$ cat config.mk
export PLATFORM = asap7
export DESIGN_NAME = four_bit_divider_flat
export DESIGN_NICKNAME = d
export VERILOG_FILES = /design/src/rtl/four_bit_divider_pkg.sv /design/src/rtl/four_bit_divider_if.sv /design/src/rtl/four_bit_divider_trial_subtractor.sv /design/src/rtl/four_bit_divider.sv /design/src/flat_wrapper.sv
export SDC_FILE = /design/constraint.sdc
export NUM_CORES = 1
export LEC_CHECK = 0
export ABC_AREA = 1
export ABC_CLOCK_PERIOD_IN_PS = 360
export BUFFER_PORTS_ARGS = -buffer_cell BUFx4_ASAP7_75t_R
export CORE_MARGIN = 1.2
export CORE_UTILIZATION = 32
export CORNER = TC
export CTS_CLUSTER_SIZE = 30
export DETAILED_ROUTE_END_ITERATION = 12
export SYNTH_ARGS = -nofsm -noshare
export SYNTH_HDL_FRONTEND = slang
export SYNTH_SLANG_ARGS = --single-unit
$ cat constraint.sdc
# times in ps, capacitances in fF
create_clock -name CLOCK_50 -period 360 [get_ports CLOCK_50]
set_input_delay 18 -clock CLOCK_50 [delete_from_list [all_inputs] [get_ports CLOCK_50]]
set_output_delay 18 -clock CLOCK_50 [all_outputs]
set_load 2 [all_outputs]
$ cat src/rtl/four_bit_divider_pkg.sv
// Shared definitions for the sequential restoring divider: default width,
// controller state encoding and the full-adder cell used by the trial subtractor.
package four_bit_divider_pkg;

    localparam int DIV_WIDTH = 4;

    typedef enum logic [1:0] {
        ST_IDLE = 2'd0,
        ST_RUN  = 2'd1,
        ST_DONE = 2'd2
    } div_state_e;

    // Quotient reported when the captured divisor is zero.
    localparam logic [DIV_WIDTH-1:0] DBZ_QUOTIENT = {DIV_WIDTH{1'b1}};

    function automatic logic [1:0] full_add(input logic a, input logic b, input logic cin);
        logic sum;
        logic cout;
        sum  = a ^ b ^ cin;
        cout = (a & b) | (a & cin) | (b & cin);
        return {cout, sum};
    endfunction

endpackage

$ cat src/rtl/four_bit_divider_if.sv
// Start/done request bus between board-level logic and the divider.
interface four_bit_divider_if
    import four_bit_divider_pkg::*;
#(
    parameter int WIDTH = DIV_WIDTH
);

    logic             start;
    logic [WIDTH-1:0] dividend;
    logic [WIDTH-1:0] divisor;
    logic             busy;
    logic             done;
    logic [WIDTH-1:0] quotient;
    logic [WIDTH-1:0] remainder;
    logic             div_by_zero;

    modport master (
        output start,
        output dividend,
        output divisor,
        input  busy,
        input  done,
        input  quotient,
        input  remainder,
        input  div_by_zero
    );

    modport slave (
        input  start,
        input  dividend,
        input  divisor,
        output busy,
        output done,
        output quotient,
        output remainder,
        output div_by_zero
    );

endinterface

$ cat src/rtl/four_bit_divider_trial_subtractor.sv
// Combinational WIDTH+1 bit trial subtraction r - {0,d}, built as a ripple
// full-adder chain with d inverted and carry-in tied high.
module trial_subtractor
    import four_bit_divider_pkg::*;
#(
    parameter int WIDTH = DIV_WIDTH
) (
    input  logic [WIDTH:0]   r,
    input  logic [WIDTH-1:0] d,
    output logic [WIDTH:0]   diff,
    output logic             borrow
);

    logic [WIDTH:0]   b_inv_s;
    logic [WIDTH+1:0] carry_s;

    assign b_inv_s    = ~{1'b0, d};
    assign carry_s[0] = 1'b1;

    for (genvar i = 0; i <= WIDTH; i++) begin : g_fa
        assign {carry_s[i+1], diff[i]} = full_add(r[i], b_inv_s[i], carry_s[i]);
    end

    // No carry out of the top cell means r < d.
    assign borrow = ~carry_s[WIDTH+1];

endmodule

$ cat src/rtl/four_bit_divider.sv
// Sequential unsigned restoring divider: one quotient bit per cycle, start/done
// handshake, results held until the next accepted request.
module four_bit_divider
    import four_bit_divider_pkg::*;
#(
    parameter int WIDTH = DIV_WIDTH,
    parameter int CNT_W = $clog2(WIDTH + 1)
) (
    input  logic         CLOCK_50,
    input  logic         reset,
    four_bit_divider_if.slave bus
);

    div_state_e       state_q, state_d;
    logic [WIDTH:0]   r_q, r_d;
    logic [WIDTH-1:0] q_q, q_d;
    logic [WIDTH-1:0] d_q, d_d;
    logic [CNT_W-1:0] cnt_q, cnt_d;
    logic             busy_q, busy_d;
    logic             done_q, done_d;
    logic             dbz_q, dbz_d;
    logic [WIDTH-1:0] quot_q, quot_d;
    logic [WIDTH-1:0] rem_q, rem_d;

    logic [WIDTH:0]   r_shift_s;
    logic [WIDTH-1:0] q_shift_s;
    logic [WIDTH:0]   diff_s;
    logic             borrow_s;
    logic [WIDTH:0]   r_next_s;
    logic [WIDTH-1:0] q_next_s;

    assign r_shift_s = {r_q[WIDTH-1:0], q_q[WIDTH-1]};
    assign q_shift_s = {q_q[WIDTH-2:0], 1'b0};

    trial_subtractor #(
        .WIDTH (WIDTH)
    ) u_trial (
        .r      (r_shift_s),
        .d      (d_q),
        .diff   (diff_s),
        .borrow (borrow_s)
    );

    // Restoring step: keep the difference only when the trial did not borrow.
    always_comb begin
        if (borrow_s) begin
            r_next_s = r_shift_s;
            q_next_s = q_shift_s;
        end else begin
            r_next_s = diff_s;
            q_next_s = q_shift_s | {{(WIDTH-1){1'b0}}, 1'b1};
        end
    end

    // Controller next state, datapath loads and registered-output next values.
    always_comb begin
        state_d = state_q;
        r_d     = r_q;
        q_d     = q_q;
        d_d     = d_q;
        cnt_d   = cnt_q;
        dbz_d   = dbz_q;
        quot_d  = quot_q;
        rem_d   = rem_q;

        case (state_q)
            ST_IDLE, ST_DONE: begin
                if (bus.start) begin
                    if (bus.divisor != {WIDTH{1'b0}}) begin
                        q_d     = bus.dividend;
                        d_d     = bus.divisor;
                        r_d     = {(WIDTH+1){1'b0}};
                        cnt_d   = {CNT_W{1'b0}};
                        state_d = ST_RUN;
                    end else begin
                        quot_d  = DBZ_QUOTIENT;
                        rem_d   = bus.dividend;
                        dbz_d   = 1'b1;
                        state_d = ST_DONE;
                    end
                end else begin
                    state_d = ST_IDLE;
                end
            end
            ST_RUN: begin
                r_d   = r_next_s;
                q_d   = q_next_s;
                cnt_d = cnt_q + CNT_W'(1);
                if (cnt_q == CNT_W'(WIDTH - 1)) begin
                    quot_d  = q_next_s;
                    rem_d   = r_next_s[WIDTH-1:0];
                    dbz_d   = 1'b0;
                    state_d = ST_DONE;
                end else begin
                    state_d = ST_RUN;
                end
            end
            default: begin
                state_d = ST_IDLE;
            end
        endcase

        busy_d = (state_d == ST_RUN);
        done_d = (state_d == ST_DONE);
    end

    // State, datapath and output registers; reset wins over any request.
    always_ff @(posedge CLOCK_50) begin
        if (reset) begin
            state_q <= ST_IDLE;
            r_q     <= {(WIDTH+1){1'b0}};
            q_q     <= {WIDTH{1'b0}};
            d_q     <= {WIDTH{1'b0}};
            cnt_q   <= {CNT_W{1'b0}};
            busy_q  <= 1'b0;
            done_q  <= 1'b0;
            dbz_q   <= 1'b0;
            quot_q  <= {WIDTH{1'b0}};
            rem_q   <= {WIDTH{1'b0}};
        end else begin
            state_q <= state_d;
            r_q     <= r_d;
            q_q     <= q_d;
            d_q     <= d_d;
            cnt_q   <= cnt_d;
            busy_q  <= busy_d;
            done_q  <= done_d;
            dbz_q   <= dbz_d;
            quot_q  <= quot_d;
            rem_q   <= rem_d;
        end
    end

    assign bus.busy        = busy_q;
    assign bus.done        = done_q;
    assign bus.quotient    = quot_q;
    assign bus.remainder   = rem_q;
    assign bus.div_by_zero = dbz_q;

endmodule

$ cat src/flat_wrapper.sv
// flat-port wrapper written by rule: the top's interface ports become plain ports
module four_bit_divider_flat import four_bit_divider_pkg::*;
#(
    parameter int WIDTH = DIV_WIDTH,
    parameter int CNT_W = $clog2(WIDTH + 1)
)
  (CLOCK_50, reset, bus_start, bus_dividend, bus_divisor, bus_busy, bus_done, bus_quotient, bus_remainder, bus_div_by_zero);
  four_bit_divider_if #(.WIDTH(WIDTH)) bus_i ();
  input  logic CLOCK_50;
  input  logic reset;
  input wire logic [$bits(bus_i.start)-1:0] bus_start;
  input wire logic [$bits(bus_i.dividend)-1:0] bus_dividend;
  input wire logic [$bits(bus_i.divisor)-1:0] bus_divisor;
  output wire logic [$bits(bus_i.busy)-1:0] bus_busy;
  output wire logic [$bits(bus_i.done)-1:0] bus_done;
  output wire logic [$bits(bus_i.quotient)-1:0] bus_quotient;
  output wire logic [$bits(bus_i.remainder)-1:0] bus_remainder;
  output wire logic [$bits(bus_i.div_by_zero)-1:0] bus_div_by_zero;
  assign bus_i.start = bus_start;
  assign bus_i.dividend = bus_dividend;
  assign bus_i.divisor = bus_divisor;
  assign bus_busy = bus_i.busy;
  assign bus_done = bus_i.done;
  assign bus_quotient = bus_i.quotient;
  assign bus_remainder = bus_i.remainder;
  assign bus_div_by_zero = bus_i.div_by_zero;
  four_bit_divider #(.WIDTH(WIDTH), .CNT_W(CNT_W)) u_core (.CLOCK_50(CLOCK_50), .reset(reset), .bus(bus_i));
endmodule
$ cat asap7_excerpts/config.mk
# From asap7/config.mk (excerpt)
# The design's config.mk overrides what is set with ?=.
export DONT_USE_CELLS          = *x1p*_ASAP7* *xp*_ASAP7*
export DONT_USE_CELLS          += SDF* ICG*
export PLACE_DENSITY ?= 0.60
export MIN_ROUTING_LAYER       ?= M2
export MIN_CLK_ROUTING_LAYER   ?= M4
export MAX_ROUTING_LAYER       ?= M7
$ cat asap7_excerpts/tech.lef
# From asap7/lef/asap7_tech_1x_201209.lef (excerpt)
LAYER M1
  TYPE ROUTING ;
  DIRECTION VERTICAL ;
  PITCH 0.036 ;
  WIDTH 0.018 ;
END M1
LAYER M2
  TYPE ROUTING ;
  DIRECTION HORIZONTAL ;
  WIDTH 0.018 ;
  PITCH 0.045 0.036 ;
END M2
LAYER M3
  TYPE ROUTING ;
  DIRECTION VERTICAL ;
  PITCH 0.036 ;
  WIDTH 0.018 ;
END M3
LAYER M4
  TYPE ROUTING ;
  DIRECTION HORIZONTAL ;
  PITCH 0.048 ;
  WIDTH 0.024 ;
END M4
LAYER M5
  TYPE ROUTING ;
  DIRECTION VERTICAL ;
  PITCH 0.048 ;
  WIDTH 0.024 ;
END M5
LAYER M6
  TYPE ROUTING ;
  DIRECTION HORIZONTAL ;
  PITCH 0.064 ;
  WIDTH 0.032 ;
END M6
LAYER M7
  TYPE ROUTING ;
  DIRECTION VERTICAL ;
  PITCH 0.064 ;
  WIDTH 0.032 ;
  TYPE ROUTING ;
  DIRECTION VERTICAL ;
END M7
# From asap7/lef/asap7sc7p5t_28_R_1x_220121a.lef (excerpt)
SITE asap7sc7p5t
  CLASS CORE ;
  SIZE 0.054 BY 0.270 ;
END asap7sc7p5t
$ cat asap7_excerpts/setRC.tcl
# From asap7/setRC.tcl (excerpt)
# kohm/um and fF/um, for estimates until the routed wires are extracted.
set_layer_rc -layer M2 -resistance 4.62311E-02 -capacitance 1.84542E-01
set_layer_rc -layer M3 -resistance 3.63251E-02 -capacitance 1.53955E-01
set_layer_rc -layer M4 -resistance 2.03083E-02 -capacitance 1.89434E-01
set_layer_rc -layer M5 -resistance 1.93005E-02 -capacitance 1.71593E-01
set_layer_rc -layer M6 -resistance 1.18619E-02 -capacitance 1.76146E-01
set_layer_rc -layer M7 -resistance 1.25311E-02 -capacitance 1.47030E-01
set_wire_rc -signal -resistance 3.23151E-02 -capacitance 1.73323E-01
set_wire_rc -clock -resistance 5.13971E-02 -capacitance 1.44549E-01
$ cat asap7_excerpts/cells.lib
/* Parts of the Liberty data used for synthesis and timing (excerpt, values as in the source). It
   holds, for a selection of cell families, the type with the most instances after synthesis of run
   1. It also covers part of the worst setup path after synthesis of run 1. Some of that path's arcs
   have their delay table, with only the index points near the path's slews and loads. Where several
   tables fit an arc's edges, the slowest sets its delay; tables that set no delay on this path are
   left out. All files have the units and conditions of the first. Other cells, attributes and
   tables are omitted. */
/* asap7/lib/NLDM/asap7sc7p5t_AO_RVT_TT_nldm_211120.lib.gz */
library (asap7sc7p5t_AO_RVT_TT_nldm_211120) {
  delay_model : table_lookup;
  capacitive_load_unit (1,ff);
  leakage_power_unit : "1pW";
  time_unit : "1ps";
  voltage_unit : "1V";
  nom_temperature : 25;
  nom_voltage : 0.7;
  operating_conditions (PVT_0P7V_25C) {
    process : 1;
    temperature : 25;
    voltage : 0.7;
  }
  lu_table_template (delay_template_7x7_x1) {
    variable_1 : input_net_transition;
    variable_2 : total_output_net_capacitance;
  }
  cell (AOI21x1_ASAP7_75t_R) {
    area : 0.11664;
    leakage_power () {
      value : 126.959;
    }
    pin (Y) {
      direction : output;
      function : "(!A1 * !B) + (!A2 * !B)";
      timing () {
        related_pin : "A2";
        timing_sense : negative_unate;
        timing_type : combinational;
        cell_rise (delay_template_7x7_x1) {
          index_1 ("5, 10, 20");
          index_2 ("0.36, 0.72, 1.44");
          values ( \
            "8.81627, 10.2534, 13.0825", \
            "10.205, 11.6247, 14.4887", \
            "12.4691, 14.1163, 17.1697" \
          );
        }
      }
    }
    pin (A1) {
      direction : input;
      capacitance : 1.11252;
    }
    pin (A2) {
      direction : input;
      capacitance : 0.963289;
    }
    pin (B) {
      direction : input;
      capacitance : 1.13437;
    }
  }
}
/* asap7/lib/NLDM/asap7sc7p5t_INVBUF_RVT_TT_nldm_220122.lib.gz */
library (asap7sc7p5t_INVBUF_RVT_TT_nldm_211120) {
  lu_table_template (delay_template_7x7_x1) {
    variable_1 : input_net_transition;
    variable_2 : total_output_net_capacitance;
  }
  cell (INVx1_ASAP7_75t_R) {
    area : 0.04374;
    leakage_power () {
      value : 51.1588;
    }
    pin (Y) {
      direction : output;
      function : "!A";
      timing () {
        related_pin : "A";
        timing_sense : negative_unate;
        timing_type : combinational;
        cell_fall (delay_template_7x7_x1) {
          index_1 ("10, 20, 40, 80");
          index_2 ("1.44, 2.88");
          values ( \
            "10.1596, 14.8368", \
            "13.3743, 18.4017", \
            "17.8226, 24.5832", \
            "23.7179, 33.1966" \
          );
        }
      }
    }
    pin (A) {
      direction : input;
      capacitance : 0.619928;
    }
  }
}
/* asap7/lib/NLDM/asap7sc7p5t_OA_RVT_TT_nldm_211120.lib.gz */
library (asap7sc7p5t_OA_RVT_TT_nldm_211120) {
  lu_table_template (delay_template_7x7_x1) {
    variable_1 : input_net_transition;
    variable_2 : total_output_net_capacitance;
  }
  cell (OA21x2_ASAP7_75t_R) {
    area : 0.10206;
    pin (Y) {
      direction : output;
      function : "(A1 * B) + (A2 * B)";
      timing () {
        related_pin : "A1";
        timing_sense : positive_unate;
        timing_type : combinational;
        cell_rise (delay_template_7x7_x1) {
          index_1 ("40, 80");
          index_2 ("1.44, 2.88");
          values ( \
            "31.4207, 35.1185", \
            "39.0918, 42.889" \
          );
        }
      }
    }
    pin (A1) {
      direction : input;
      capacitance : 0.554684;
    }
    pin (A2) {
      direction : input;
      capacitance : 0.584891;
    }
    pin (B) {
      direction : input;
      capacitance : 0.572654;
    }
  }
}
/* asap7/lib/NLDM/asap7sc7p5t_SEQ_RVT_TT_nldm_220123.lib */
library (asap7sc7p5t_SEQ_RVT_TT_nldm_220123) {
  lu_table_template (delay_template_7x7) {
    variable_1 : input_net_transition;
    variable_2 : total_output_net_capacitance;
  }
  cell (DFFHQNx1_ASAP7_75t_R) {
    area : 0.2916;
    leakage_power () {
      value : 229.737;
    }
    pin (QN) {
      direction : output;
      function : "IQN";
      timing () {
        related_pin : "CLK";
        timing_sense : non_unate;
        timing_type : rising_edge;
        cell_fall (delay_template_7x7) {
          index_1 ("5, 10");
          index_2 ("1.44, 2.88");
          values ( \
            "50.6291, 58.9449", \
            "52.3665, 60.6831" \
          );
        }
      }
    }
    pin (CLK) {
      direction : input;
      capacitance : 0.474736;
    }
    pin (D) {
      direction : input;
      capacitance : 0.558822;
    }
    ff (IQN,IQNN) {
      clocked_on : "CLK";
      next_state : "!D";
    }
  }
}
/* asap7/lib/NLDM/asap7sc7p5t_SIMPLE_RVT_TT_nldm_211120.lib.gz */
library (asap7sc7p5t_SIMPLE_RVT_TT_nldm_211120) {
  lu_table_template (delay_template_7x7_x1) {
    variable_1 : input_net_transition;
    variable_2 : total_output_net_capacitance;
  }
  cell (FAx1_ASAP7_75t_R) {
    area : 0.20412;
    pin (CON) {
      direction : output;
      function : "(!A * !B) + (!A * !CI) + (!B * !CI)";
      timing () {
        related_pin : "CI";
        timing_sense : negative_unate;
        timing_type : combinational;
        when : "(!A * B)";
        cell_rise (delay_template_7x7_x1) {
          index_1 ("10, 20, 40, 80");
          index_2 ("0.72, 1.44, 2.88");
          values ( \
            "20.0723, 25.8776, 37.3081", \
            "23.0903, 28.9828, 40.3977", \
            "29.4827, 35.5839, 47.0042", \
            "38.4409, 46.6601, 60.2238" \
          );
        }
      }
    }
    pin (SN) {
      direction : output;
      function : "(A * B * !CI) + (A * !B * CI) + (!A * B * CI) + (!A * !B * !CI)";
    }
    pin (A) {
      direction : input;
      capacitance : 1.82696;
    }
    pin (B) {
      direction : input;
      capacitance : 1.99671;
    }
    pin (CI) {
      direction : input;
      capacitance : 1.49446;
    }
  }
  cell (NOR2x1_ASAP7_75t_R) {
    area : 0.08748;
    pin (Y) {
      direction : output;
      function : "(!A * !B)";
      timing () {
        related_pin : "B";
        timing_sense : negative_unate;
        timing_type : combinational;
        cell_fall (delay_template_7x7_x1) {
          index_1 ("10, 20, 40");
          index_2 ("1.44, 2.88");
          values ( \
            "11.5417, 16.4448", \
            "14.8341, 19.867", \
            "19.5744, 26.2043" \
          );
        }
      }
    }
    pin (A) {
      direction : input;
      capacitance : 1.00136;
    }
    pin (B) {
      direction : input;
      capacitance : 1.01718;
    }
  }
}
# Word-level counts from Yosys, hierarchy flattened
# Index checks and enable logic that the tools add are counted.
[totals]
register_bits = 28
input_bits = 11
output_inout_bits = 11
wordCells = 86
[op_classes]
add_sub_neg = 1
eq_ne = 9
n_mux = 27
n_bitwise = 32
n_reduce_logical = 7
[ops]
columns = ["cell", "n"]
rows = [
  ["4-bit 2-to-1 mux", 11],
  ["4-bit case mux with 2 select lines", 4],
  ["1-bit bitwise AND", 13],
  ["1-bit OR", 10],
  ["1-bit XOR", 7],
  ["2-bit 2-to-1 mux", 3],
  ["3-bit 2-to-1 mux", 2],
  ["3-bit case mux with 2 select lines", 1],
  ["3-bit AND reduction", 2],
  ["4-bit inverter with 5-bit output", 1],
  ["2-bit by 1-bit == test with 1-bit output (second input constant)", 2],
  ["2-bit == test (second input constant)", 2],
  ["1-bit 2-to-1 mux", 4],
  ["2-bit by 1-bit inequality test with 1-bit output (second input constant)", 2],
  ["2-bit inequality test (second input constant)", 2],
  ["2-bit case mux with 2 select lines", 1],
  ["4-bit AND reduction", 1],
  ["4-bit nonzero test", 1],
  ["3-bit by 1-bit adder with 3-bit output (second input constant)", 1],
  ["3-bit by 2-bit == test with 1-bit output (second input constant)", 1],
  ["2-bit zero test", 1],
  ["1-bit case mux with 2 select lines", 1],
  ["2-bit nonzero test", 1],
  ["2-bit OR reduction", 1],
  ["1-bit inverter", 1],
]

# Depth between registers and ports, before layout
# Gate-level depths: netlist of run 1.
[depth]
ltp_word = 19
mapped_depth = 10

# By module
# From an unflattened synthesis of run 1, not the netlist that was laid out.
[unflattened]
cells_unflattened = 176
area_unflattened_um2 = 21.899
[by_module_without_submodules]
columns = ["module", "instances", "cells_each", "area_each_um2", "seq_area_each_um2"]
rows = [
  ["four_bit_divider", 1, 163, 20.499, 7.582],
  ["trial_subtractor", 1, 13, 1.400, 0.000],
]

# Least setup slack after synthesis of run 1
# OpenSTA, ideal clock, no wires.
[synth_timing]
kind = "reg2reg"
from = "reg u_core.q_q[3]"
to = "reg u_core.r_q[2]"
arrival_time_ps = 287.8
t_required_ps = 338.5
slack_ps = 50.7
stages_incl_launch_ff = 11
path_buffers = 0
cell_sequence = "DFFHQNx1 -> INVx1 -> NOR2x1 -> FAx1 -> INVx1 -> FAx1 -> INVx1 -> OAI21x1 -> OA21x2 -> OAI21x1 -> AOI21x1"
[synth_via]
elab_chain_cells = 17
elab_cells_between_ends = 22
cone_classes = "mux: 2; bitwise: 20"
[synth_lines]
columns = ["item", "line", "source"]
rows = [
  ["start, declared", "four_bit_divider.sv:16", "logic [WIDTH-1:0] q_q, q_d;"],
  ["start signal, assigned", "four_bit_divider.sv:112", "q_q <= {WIDTH{1'b0}};"],
  ["start signal, assigned", "four_bit_divider.sv:123", "q_q <= q_d;"],
  ["1-bit bitwise AND", "four_bit_divider_pkg.sv:20", "cout = (a & b) | (a & cin) | (b & cin);"],
  ["1-bit OR (*) (2 in a row)", "four_bit_divider_pkg.sv:20", ""],
  ["1-bit bitwise AND", "four_bit_divider_pkg.sv:20", ""],
  ["1-bit OR", "four_bit_divider_pkg.sv:20", ""],
  ["1-bit OR (*)", "four_bit_divider_pkg.sv:20", ""],
  ["1-bit bitwise AND", "four_bit_divider_pkg.sv:20", ""],
  ["1-bit OR (2 in a row)", "four_bit_divider_pkg.sv:20", ""],
  ["1-bit bitwise AND", "four_bit_divider_pkg.sv:20", ""],
  ["1-bit OR (2 in a row)", "four_bit_divider_pkg.sv:20", ""],
  ["1-bit bitwise AND", "four_bit_divider_pkg.sv:20", ""],
  ["1-bit OR (2 in a row)", "four_bit_divider_pkg.sv:20", ""],
  ["4-bit 2-to-1 mux (*)", "four_bit_divider.sv:46", "if (borrow_s) begin"],
  ["4-bit case mux with 2 select lines (*)", "four_bit_divider.sv:66", "case (state_q)"],
  ["end signal, assigned", "four_bit_divider.sv:111", "r_q <= {(WIDTH+1){1'b0}};"],
  ["end signal, assigned", "four_bit_divider.sv:122", "r_q <= r_d;"],
  ["end, declared", "four_bit_divider.sv:15", "logic [WIDTH:0] r_q, r_d;"],
]
# Mark *: on every way between the ends. The rest lies on a longest branch, timed or not.
# A chain may end at the register's enable or synchronous reset.

# Worst setup path after layout of run 1
[layout_timing]
from = "reg u_core.q_q[3]"
to = "reg u_core.r_q[1]"
[layout_via]
elab_chain_cells = 17
elab_cells_between_ends = 22
cone_classes = "mux: 2; bitwise: 20"
[layout_lines]
columns = ["item", "line"]
rows = [
  ["1-bit bitwise AND", "four_bit_divider_pkg.sv:20"],
  ["1-bit OR (*) (2 in a row)", "four_bit_divider_pkg.sv:20"],
  ["1-bit bitwise AND", "four_bit_divider_pkg.sv:20"],
  ["1-bit OR (2 in a row)", "four_bit_divider_pkg.sv:20"],
  ["1-bit bitwise AND", "four_bit_divider_pkg.sv:20"],
  ["1-bit OR (2 in a row)", "four_bit_divider_pkg.sv:20"],
  ["1-bit bitwise AND", "four_bit_divider_pkg.sv:20"],
  ["1-bit OR (2 in a row)", "four_bit_divider_pkg.sv:20"],
  ["1-bit bitwise AND", "four_bit_divider_pkg.sv:20"],
  ["1-bit OR (2 in a row)", "four_bit_divider_pkg.sv:20"],
  ["4-bit 2-to-1 mux (*)", "four_bit_divider.sv:46"],
  ["4-bit case mux with 2 select lines (*)", "four_bit_divider.sv:66"],
]
# Marks and branches as above.

# Cells and area after synthesis of run 1, for the excerpt's cell types
[synth_cells_by_type]
columns = ["lib_cell", "n", "total_area_um2"]
rows = [
  ["INVx1", 27, 1.181],
  ["DFFHQNx1", 26, 7.582],
  ["AOI21x1", 25, 2.916],
  ["OA21x2", 9, 0.919],
  ["NOR2x1", 8, 0.700],
  ["FAx1", 2, 0.408],
  ["types not in the excerpt (21)", 73, 8.121],
  ["total", 170, 21.826],
]

# Worst setup path after synthesis of run 1, arc by arc
# OpenSTA, ideal clock, no wires.
[synth_launch]
kind = "reg2reg"
launch_clock_arrival_ps = 0.0
[synth_arcs]
columns = ["lib_cell", "arc", "edge_in_out", "in_slew_ps", "fanout", "load_cap_fF", "cell_delay_ps", "out_arrival_ps"]
rows = [
  ["DFFHQNx1", "CLK -> QN", "rise -> fall", 0.0, 3, 2.78, 56.6, 56.6],
  ["INVx1", "A -> Y", "fall -> rise", 34.3, 2, 2.01, 21.9, 78.5],
  ["NOR2x1", "B -> Y", "rise -> fall", 26.1, 1, 1.49, 16.5, 95.0],
  ["FAx1", "CI -> CON", "fall -> rise", 22.3, 1, 0.62, 23.0, 118.0],
  ["INVx1", "A -> Y", "rise -> fall", 37.8, 1, 1.49, 17.6, 135.6],
  ["FAx1", "CI -> CON", "fall -> rise", 19.2, 2, 1.56, 29.7, 165.3],
  ["INVx1", "A -> Y", "rise -> fall", 50.9, 2, 1.91, 21.9, 187.2],
  ["OAI21x1", "A2 -> Y", "fall -> rise", 24.4, 8, 6.73, 39.0, 226.1],
  ["OA21x2", "A1 -> Y", "rise -> rise", 65.3, 1, 0.95, 35.0, 261.1],
  ["OAI21x1", "A2 -> Y", "rise -> fall", 11.7, 2, 2.07, 13.5, 274.6],
  ["AOI21x1", "A2 -> Y", "fall -> rise", 19.3, 1, 0.56, 13.2, 287.8],
]
[synth_path_end]
arrival_time_ps = 287.8
t_required_ps = 338.5
slack_ps = 50.7

==> results_dict.tcl, run 1 <==
set metrics [dict create \
    routed_via_density 5.311 \
    start_util_pct 32.83 \
    fin_area_sq_um 25.54 \
    drt_first_pass_iters 2 \
    gr-total-overflow 0 \
    syn_to_final_growth_pct 17.04 \
    rsz0062_at_grt "false" \
    synthArstFlopShare_pct 0 \
    netlist_top_cells_count "INVx1 (27), DFFHQNx1 (26), AOI21x1 (25)" \
    arrival_ps 365 \
    fin_util_pct 38.42 \
    p_leak_nw 21.42 \
    cts_inserted_buffers 3 \
    io_pins 22 \
    fin_crit_ps 328.7 \
    clk_pin_slew_ps 46 \
    setup_ws_ps 31.34 \
    synth_ff_type "DFFHQNx1" \
    vias 1349 \
    grt_pass1_wl_microns 580 \
    grt_max_degree 17 \
    final_nets 208 \
    place_ws_ps 34.61 \
    core_area_sq_um 66.48 \
    syn_area_sq_um 21.83 \
    max-slew-margin-rel_pct 58.07 \
    power_mw 0.1862 \
    portBuffers 21 \
    gp_congestion 0.5093 \
    period_share_pct 91.29 \
    synth.most_common_cell "INVx1" \
    vdd_drop_max_v 0.002253 \
    htreeDepth 1 \
    yosysTopAreaCellShare_pct 34.74 \
    worst_pin_slew_ps 134.2 \
    cp_max_fo 8 \
    hold_viol_final 0 \
    worstPathRequired_ps 397 \
    grtUsageTotal_pct 3.970 \
    cts_sinks 26 \
    synth_cell_types 27 \
    synth_top_area_cell "DFFHQNx1" \
    clkLatencyLatePin_ps 51 \
    syn-num-nets 183 \
    die_w_microns 10.66 \
    worstSetupEndpointType "flip-flop" \
    drv_cap 0 \
    maxSlewViolCount 0 \
    ys_warn_count 1 \
    syn_area_per_cell_sq_um 0.1284 \
    wirelength_microns 343 \
    grt_pass1_vias 1259 \
    drcViolationCount 0 \
    start_kind "flip-flop" \
    die_h_microns 10.66 \
    first_iter_violations 20 \
    num_antenna_cells 0 \
    path_class "reg -> reg" \
    core.rowCount 30 \
    drive_gt1_share_pct 27.84 \
    wl_per_cell_microns 1.350 \
    root_buffer "BUFx2" \
    clockBufferDepth 2 \
    ys_seq_area_share_pct 34.74 \
    hold_path.class "in -> reg" \
    dpl_cell_area_sq_um 24.77 \
    powerDensity_mw_per_mm2 7288 \
    status "finished, final reports clean" \
    post-dp-hpwl_microns 275.3 \
    final_antenna_net_count 0 \
    fin_tns_setup_ps 0 \
    postSynthCellCount 170 \
    ys_seq_elements 26 \
    setup_viol 0 \
    synthTopCellsByArea "DFFHQNx1 (35%), AOI21x1 (13%), OAI21x1 (9.6%), NAND2x1 (8.4%), INVx1 (5.4%)" \
    finClkSkew_ps 5.631 \
    die_area_sq_um 113.6 \
    fmax_ghz 3.043 \
    cts_setup_buffers 0 \
    fillers 338 \
    cts_tree "built" \
]
==> flip-flops by register name, summed over array words and instances, names as in the netlist <==
register	cells
u_core.bus.done	1
u_core.r_q	4
u_core.bus.div_by_zero	1
u_core.cnt_q	3
u_core.bus.remainder	4
u_core.d_q	4
u_core.q_q	4
u_core.state_q	1
u_core.bus.quotient	4
==> through the flow <==
step | hold slack [ps] | cells
after floorplan | 25.33 | 170
after global placement | 52.94 | 244
after detailed placement | 53.21 | 244
after CTS | 5.721 | 254
after global routing | 4.992 | 254
final | 5.379 | 254
==> worst paths after layout <==
check	slack, ps	cells past startpoint	endpoint	start
max	31	10	u_core.r_q[1]	u_core.q_q[3]
min	5	4	u_core.bus.remainder[1]	bus_dividend[1]
max reg2reg	31	10	u_core.r_q[1]	u_core.q_q[3]
min reg2reg	52	1	u_core.d_q[1]	u_core.d_q[1]
==> layout by cell type (no fill, tap or decap) <==
cell	n
AND2x2	4
AND2x4	1
AO21x1	5
AOI211x1	1
AOI21x1	25
AOI22x1	1
BUFx2	9
BUFx4	21
BUFx4f	1
DFFHQNx1	26
FAx1	2
INVx1	27
INVx2	3
INVx4	1
NAND2x1	21
NAND2x2	1
NAND3x1	1
NAND3x2	1
NOR2x1	8
NOR2x2	1
NOR3x1	3
OA21x2	9
OAI21x1	18
OR3x1	2
XNOR2x2	1
XOR2x2	1
==> kinds of logic (layout without fill, tap and decap cells) <==
family                     after synthesis  after routing  synth area share (%)
and+or+nand+nor                         43             43                 20.31
buffers and inverters                   38             62                 10.96
DFF                                     26             26                 34.74
AOI/OAI and AO/OA                       59             59                 30.66
adders and majority gates                2              2                 1.870
xor gates and xnor gates                 2              2                 1.470
==> routing by layer <==
metal | track usage [%] | vias up | routed length, microns
M3 | 7.040 | 45 | 148
M7 | 0 | - | 0
M6 | 0 | 0 | 0
M2 | 9.742 | 714 | 158
M4 | 2.009 | 8 | 27
M5 | 0.6327 | 0 | 8
M1 | - | 582 | -
==> layout make-up <==
cell class              instances  area (sq um)  share of cell area, %
well taps                      60         1.750                  6.849
flip-flops and latches         26         7.582                  29.68
repair buffers                 27         2.581                  10.10
multi-input cells             106         11.85                  46.40
inverters                      31         1.443                  5.651
clock buffers                   4        0.3353                  1.313
==> repair_timing <==
action / CTS / global route
endpoints found under the hold margin: 19 / 0
resized for setup: 0 / 0
hold buffers: 6 / 0
==> power breakdown <==
part	internal (mW)	switching [mW]	leakage, nW	total, mW
Clock	0.0137	0.0259	0.341	0.0396
Sequential	0.0914	0.00457	5.77	0.0960
Combinational	0.0208	0.0297	15.3	0.0506
==> critical path, cell delays in order (launching register included) <==
cell and delay [ps]:
DFFHQNx1 71, INVx1 23, NOR2x1 17, FAx1 24
INVx1 18, FAx1 31, INVx1 22, OAI21x1 42
OA21x2 37, OAI21x1 14, AOI21x1 16
Note: power is estimated with default switching activity, not from simulation.
==> inputs of run 2 (changes only) <==
--- a/config.mk
+++ b/config.mk
@@ -7,12 +7,13 @@
 export LEC_CHECK = 0
 export ABC_AREA = 1
 export ABC_CLOCK_PERIOD_IN_PS = 360
-export BUFFER_PORTS_ARGS = -buffer_cell BUFx4_ASAP7_75t_R
 export CORE_MARGIN = 1.2
 export CORE_UTILIZATION = 32
 export CORNER = TC
 export CTS_CLUSTER_SIZE = 30
 export DETAILED_ROUTE_END_ITERATION = 12
+export DONT_BUFFER_PORTS = 1
+export SLEW_MARGIN = 20
 export SYNTH_ARGS = -nofsm -noshare
 export SYNTH_HDL_FRONTEND = slang
 export SYNTH_SLANG_ARGS = --single-unit
==> run 2 against run 1 <==
Against the previous run:
- sequential share of layout area rose by 1.1 points
- final cell count fell by 1.6%
- worst setup slack got worse by 1.2 ps
- count of clock-buffer cells in the layout did not move
- maximum frequency fell by 0.37%
- global-route usage rose by 0.32 points
- worst hold slack got worse by 4.3 ps
- combinational power fell by 2%
- wire length rose by 7.9%
- sequential power barely moved
- clock skew fell by 1.5 ps
- via count rose by 0.30%
==> results_dict.tcl, run 2 (synthesis gave the netlist of run 1 again) <==
set metrics [dict create \
    layout_common_cells "INVx1 (27), BUFx2 (26), DFFHQNx1 (26)" \
    drt_first_pass_iters 2 \
    start_kind "flip-flop" \
    io_pins 22 \
    period_share_pct 91.63 \
    grt_pass1_vias 1300 \
    clkLatencyLatePin_ps 51 \
    clk_pin_slew_ps 44 \
    cp_max_fo 8 \
    wirelength_microns 370 \
    power_mw 0.1856 \
    status "finished, final reports clean" \
    r2r-end "u_core.r_q[2]" \
    min_path_cells 4 \
    post-dp-hpwl_microns 272.8 \
    powerDensity_mw_per_mm2 7534 \
    path_class "reg -> reg" \
    hold_path.class "in -> reg" \
    htreeDepth 1 \
    worstPathRequired_ps 396 \
    r2r-start "u_core.q_q[3]" \
    drcViolationCount 0 \
    worst_pin_slew_ps 138.4 \
    maxSlewViolCount 0 \
    worstSetupEndpointType "flip-flop" \
    vdd_drop_max_v 0.001898 \
    ff2ff_setup_slack_ps 30 \
    grtUsageTotal_pct 4.290 \
    routed_via_density 5.412 \
    first_iter_violations 10 \
    gp_congestion 0.5025 \
    final_common_cell "INVx1" \
    core.rowCount 30 \
    cts_tree "built" \
    gr-total-overflow 0 \
    min_to "u_core.bus.remainder[0]" \
    final_nets 204 \
    wl_per_cell_microns 1.480 \
    start_util_pct 32.83 \
    grt_max_degree 16 \
    drive_gt1_share_pct 26.32 \
    rsz0062_at_grt "false" \
    fin_tns_setup_ps 0 \
    p_leak_nw 19.28 \
    grt_pass1_wl_microns 622 \
    core_area_sq_um 66.48 \
    cts_inserted_buffers 3 \
    die_h_microns 10.66 \
    drv_cap 0 \
    num_antenna_cells 0 \
    worstHoldStart "bus_dividend[0]" \
    setup_viol 0 \
    die_area_sq_um 113.6 \
    portBuffers 0 \
    cts_sinks 26 \
    vias 1353 \
    reg2regPathDepth 10 \
    fillers 334 \
    max-slew-margin-rel_pct 56.74 \
    die_w_microns 10.66 \
    hold_viol_final 0 \
    clockBufferDepth 2 \
    final_antenna_net_count 0 \
    syn_to_final_growth_pct 12.89 \
    fin_crit_ps 329.9 \
    finClkSkew_ps 4.141 \
    arrival_ps 366 \
    root_buffer "BUFx2" \
    fmax_ghz 3.031 \
]
## run 2: cell count changes in the layout (fill, tap and decap cells not counted), sizes merged
cell	change
BUF	-4
## run 2: power by group
| group | switching (mW) | leakage [nW] | internal [mW] |
|---|---|---|---|
| combinational | 0.0297 | 13.2 | 0.0199 |
| clock | 0.0262 | 0.341 | 0.0137 |
| sequential | 0.00469 | 5.77 | 0.0914 |
| total | 0.0606 | 19.3 | 0.125 |
## run 2: per-stage QoR
step / hold WS [ps] / instances / worst slack [ps] / instance area, sq um / utilization, %
final: 1.102 / 250 / 30.12 / 24.64 / 37.06
after detailed placement: 15.50 / 223 / 35.37 / 22.63 / 34.04
after floorplan: 25.33 / 170 / 50.68 / 21.83 / -
after global placement: 15.32 / 223 / 36.89 / 22.63 / 34.04
after global routing: 0.03186 / 250 / 11.61 / 24.64 / 37.06
after CTS: 0.4349 / 250 / 27.26 / 24.64 / 37.06
## run 2: layer usage
layer	vias up	global-route usage [%]	wire, microns
M2	730	9.897	164
M3	40	8.172	167
M7	-	0	0
M1	575	-	-
M6	0	0	0
M4	8	2.116	31
M5	0	0.7071	8
## run 2: worst max-delay path: stages (launching register included)
cell      delay, ps
DFFHQNx1         71
INVx1            23
NOR2x1           17
FAx1             24
INVx1            18
FAx1             31
INVx1            23
OAI21x1          42
OA21x2           37
OAI21x1          14
AOI21x1          16
## run 2: layout make-up
cell class | count | area [sq um] | area share, %
multi-input combinational | 106 | 11.85 | 48.11
sequential | 26 | 7.582 | 30.77
tap | 60 | 1.750 | 7.101
timing repair buffer | 23 | 1.677 | 6.805
inverter | 31 | 1.443 | 5.858
clock buffer | 4 | 0.3353 | 1.361
## run 2: how the worst max path moves through the flow
| stage | slack, ps | start | to |
|---|---|---|---|
| 6_report | 30 | u_core.q_q[3] | u_core.r_q[2] |
| 4_1_cts | 27 | u_core.q_q[3] | u_core.r_q[1] |
| 3_5_place_dp | 35 | u_core.q_q[3] | u_core.r_q[1] |
| 2_1_floorplan | 51 | u_core.q_q[3] | u_core.r_q[2] |
| 3_3_place_gp | 37 | u_core.q_q[3] | u_core.r_q[1] |
| 5_1_grt | 12 | u_core.q_q[3] | u_core.r_q[2] |
## run 2: what timing repair did
item | in CTS | in global routing
gates resized for setup | 0 | 0
setup buffers | 0 | 0
hold buffers | 23 | 0
endpoints found under the hold margin | 24 | 0
==> inputs of run 3 (changes only) <==
--- a/config.mk
+++ b/config.mk
@@ -13,6 +13,7 @@
 export CTS_CLUSTER_SIZE = 30
 export DETAILED_ROUTE_END_ITERATION = 12
 export DONT_BUFFER_PORTS = 1
+export RECOVER_POWER = 50
 export SLEW_MARGIN = 20
 export SYNTH_ARGS = -nofsm -noshare
 export SYNTH_HDL_FRONTEND = slang
==> run 3 against run 2 <==
Against the previous run:
- die area is the same
- sequential share of layout area grew 0.22 points
- clock skew grew 0.079 ps
- cell area shrank 0.71%
- total power shrank 0.17%
- global-route usage is the same
- critical endpoint is now u_core.bus.remainder[1]
- largest power group unchanged
==> results_dict.tcl, run 3 (synthesis gave the netlist of run 1 again) <==
set metrics [dict create \
    worstSetupEndpointType "flip-flop" \
    num_antenna_cells 0 \
    cts_repair_resize_count 0 \
    critPathBufInv 2 \
    die_area_sq_um 113.6 \
    cp_max_fo 11 \
    hold_path.class "in -> reg" \
    grt_pass1_wl_microns 622 \
    crit_chain "INVx1 > NOR2x1 > NAND3x2 > NAND2x1 > INVx2 > NOR2x1 > AOI21x1" \
    period_share_pct 94.28 \
    timing.critical_path.mode_cell "NOR2x1" \
    cts_tree "built" \
    worst_pin_slew_ps 138.5 \
    gp_congestion 0.5025 \
    finClkSkew_ps 4.220 \
    drcViolationCount 0 \
    setup_viol 0 \
    status "finished, final reports clean" \
    clockBufferDepth 2 \
    grtUsageTotal_pct 4.290 \
    wirelength_microns 370 \
    powerDensity_mw_per_mm2 7575 \
    arrival_ps 377 \
    drt_first_pass_iters 2 \
    final_antenna_net_count 0 \
    io_pins 22 \
    core.rowCount 30 \
    start_util_pct 32.83 \
    clkLatencyLatePin_ps 51 \
    htreeDepth 1 \
    path_class "reg -> reg" \
    routed_via_density 5.492 \
    die_h_microns 10.66 \
    fin_crit_ps 339.4 \
    maxSlewViolCount 0 \
    vias 1373 \
    grt_pass1_vias 1300 \
    layout_common_cells "INVx1 (29), BUFx2 (26), DFFHQNx1 (26)" \
    gr-total-overflow 0 \
    syn_to_final_growth_pct 12.09 \
    start_kind "flip-flop" \
    root_buffer "BUFx2" \
    critPathMaxStageDelay_ps 63 \
    rsz0062_at_grt "false" \
    slowest_stage "NOR2x1" \
    crit_family "simple AND/OR/NAND/NOR gates" \
    max-slew-margin-rel_pct 56.73 \
    grt_max_degree 16 \
    fmax_ghz 2.946 \
    worstPathRequired_ps 397 \
    vdd_drop_max_v 0.001898 \
    core_area_sq_um 66.48 \
    final_nets 204 \
    cts_inserted_buffers 3 \
    fin_util_pct 36.80 \
    cts_sinks 26 \
    p_leak_nw 18.95 \
    drive_gt1_share_pct 24.21 \
    fin_tns_setup_ps 0 \
    drv_cap 0 \
    first_iter_violations 13 \
    hold_viol_final 0 \
    final_common_cell "INVx1" \
    clk_pin_slew_ps 44 \
    post-dp-hpwl_microns 272.8 \
    wl_per_cell_microns 1.480 \
    portBuffers 0 \
    die_w_microns 10.66 \
]
-- run 3: changes by cell type in the layout (fill, tap and decap cells not counted) --
cell     before  now
NOR2x2        1    0
NOR2x1        8    9
NAND2x1      21   22
NAND2x2       1    0
INVx4         1    0
INVx1        27   29
INVx2         3    2
-- run 3: repair_timing --
item / in CTS / in global routing
hold buffers: 23 / 0
hold endpoints to repair: 24 / 0
setup buffers: 0 / 0
-- run 3: tightest hold or removal path, delay by kind of cell --
family | cells | cell delay (ps)
compound gates | 2 | 19
buf+inv | 2 | 36
-- run 3: metal layers --
layer | up-vias | global-route usage [%] | wire, microns
M1 | 575 | - | -
M2 | 742 | 9.897 | 162
M3 | 48 | 8.172 | 165
M4 | 8 | 2.116 | 34
M5 | 0 | 0.7071 | 8
M6 | 0 | 0 | 0
M7 | - | 0 | 0
-- run 3: final timing paths --
kind                                 startpoint                 endpoint  slack [ps]  cells past startpoint
worst min-delay path            bus_dividend[0]  u_core.bus.remainder[0]           1                      4
worst min register to register    u_core.d_q[1]            u_core.d_q[1]          52                      1
worst max-delay path            u_core.bus.done  u_core.bus.remainder[1]          21                      7
worst max register to register  u_core.bus.done  u_core.bus.remainder[1]          21                      7
-- run 3: where the power goes --
group,internal [mW],switching (mW),leakage [nW],total [mW]
registers,0.0914,0.00456,5.77,0.0960
clock network,0.0137,0.0262,0.341,0.0399
logic,0.0198,0.0296,12.8,0.0495
total,0.125,0.0604,18.9,0.185
-- run 3: metrics by stage --
step,setup slack (ps),instances,total power [mW],hold WS [ps],cell area [sq um]
after global placement,36.89,223,0.1435,15.32,22.63
after floorplan,50.68,170,0.1439,25.33,21.83
final,20.59,250,0.1853,1.290,24.47
after global routing,6.516,250,0.1915,0.06043,24.47
after detailed placement,35.37,223,0.1435,15.50,22.63
after CTS,27.26,250,0.1870,0.4349,24.64
-- run 3: area by class of cell --
type / count / area [sq um]
tap: 60 / 1.750
timing repair buffer: 23 / 1.677
inverter: 31 / 1.385
clock buffer: 4 / 0.3353
multi-input combinational: 106 / 11.74
sequential: 26 / 7.582
fill: 338 / 42.02
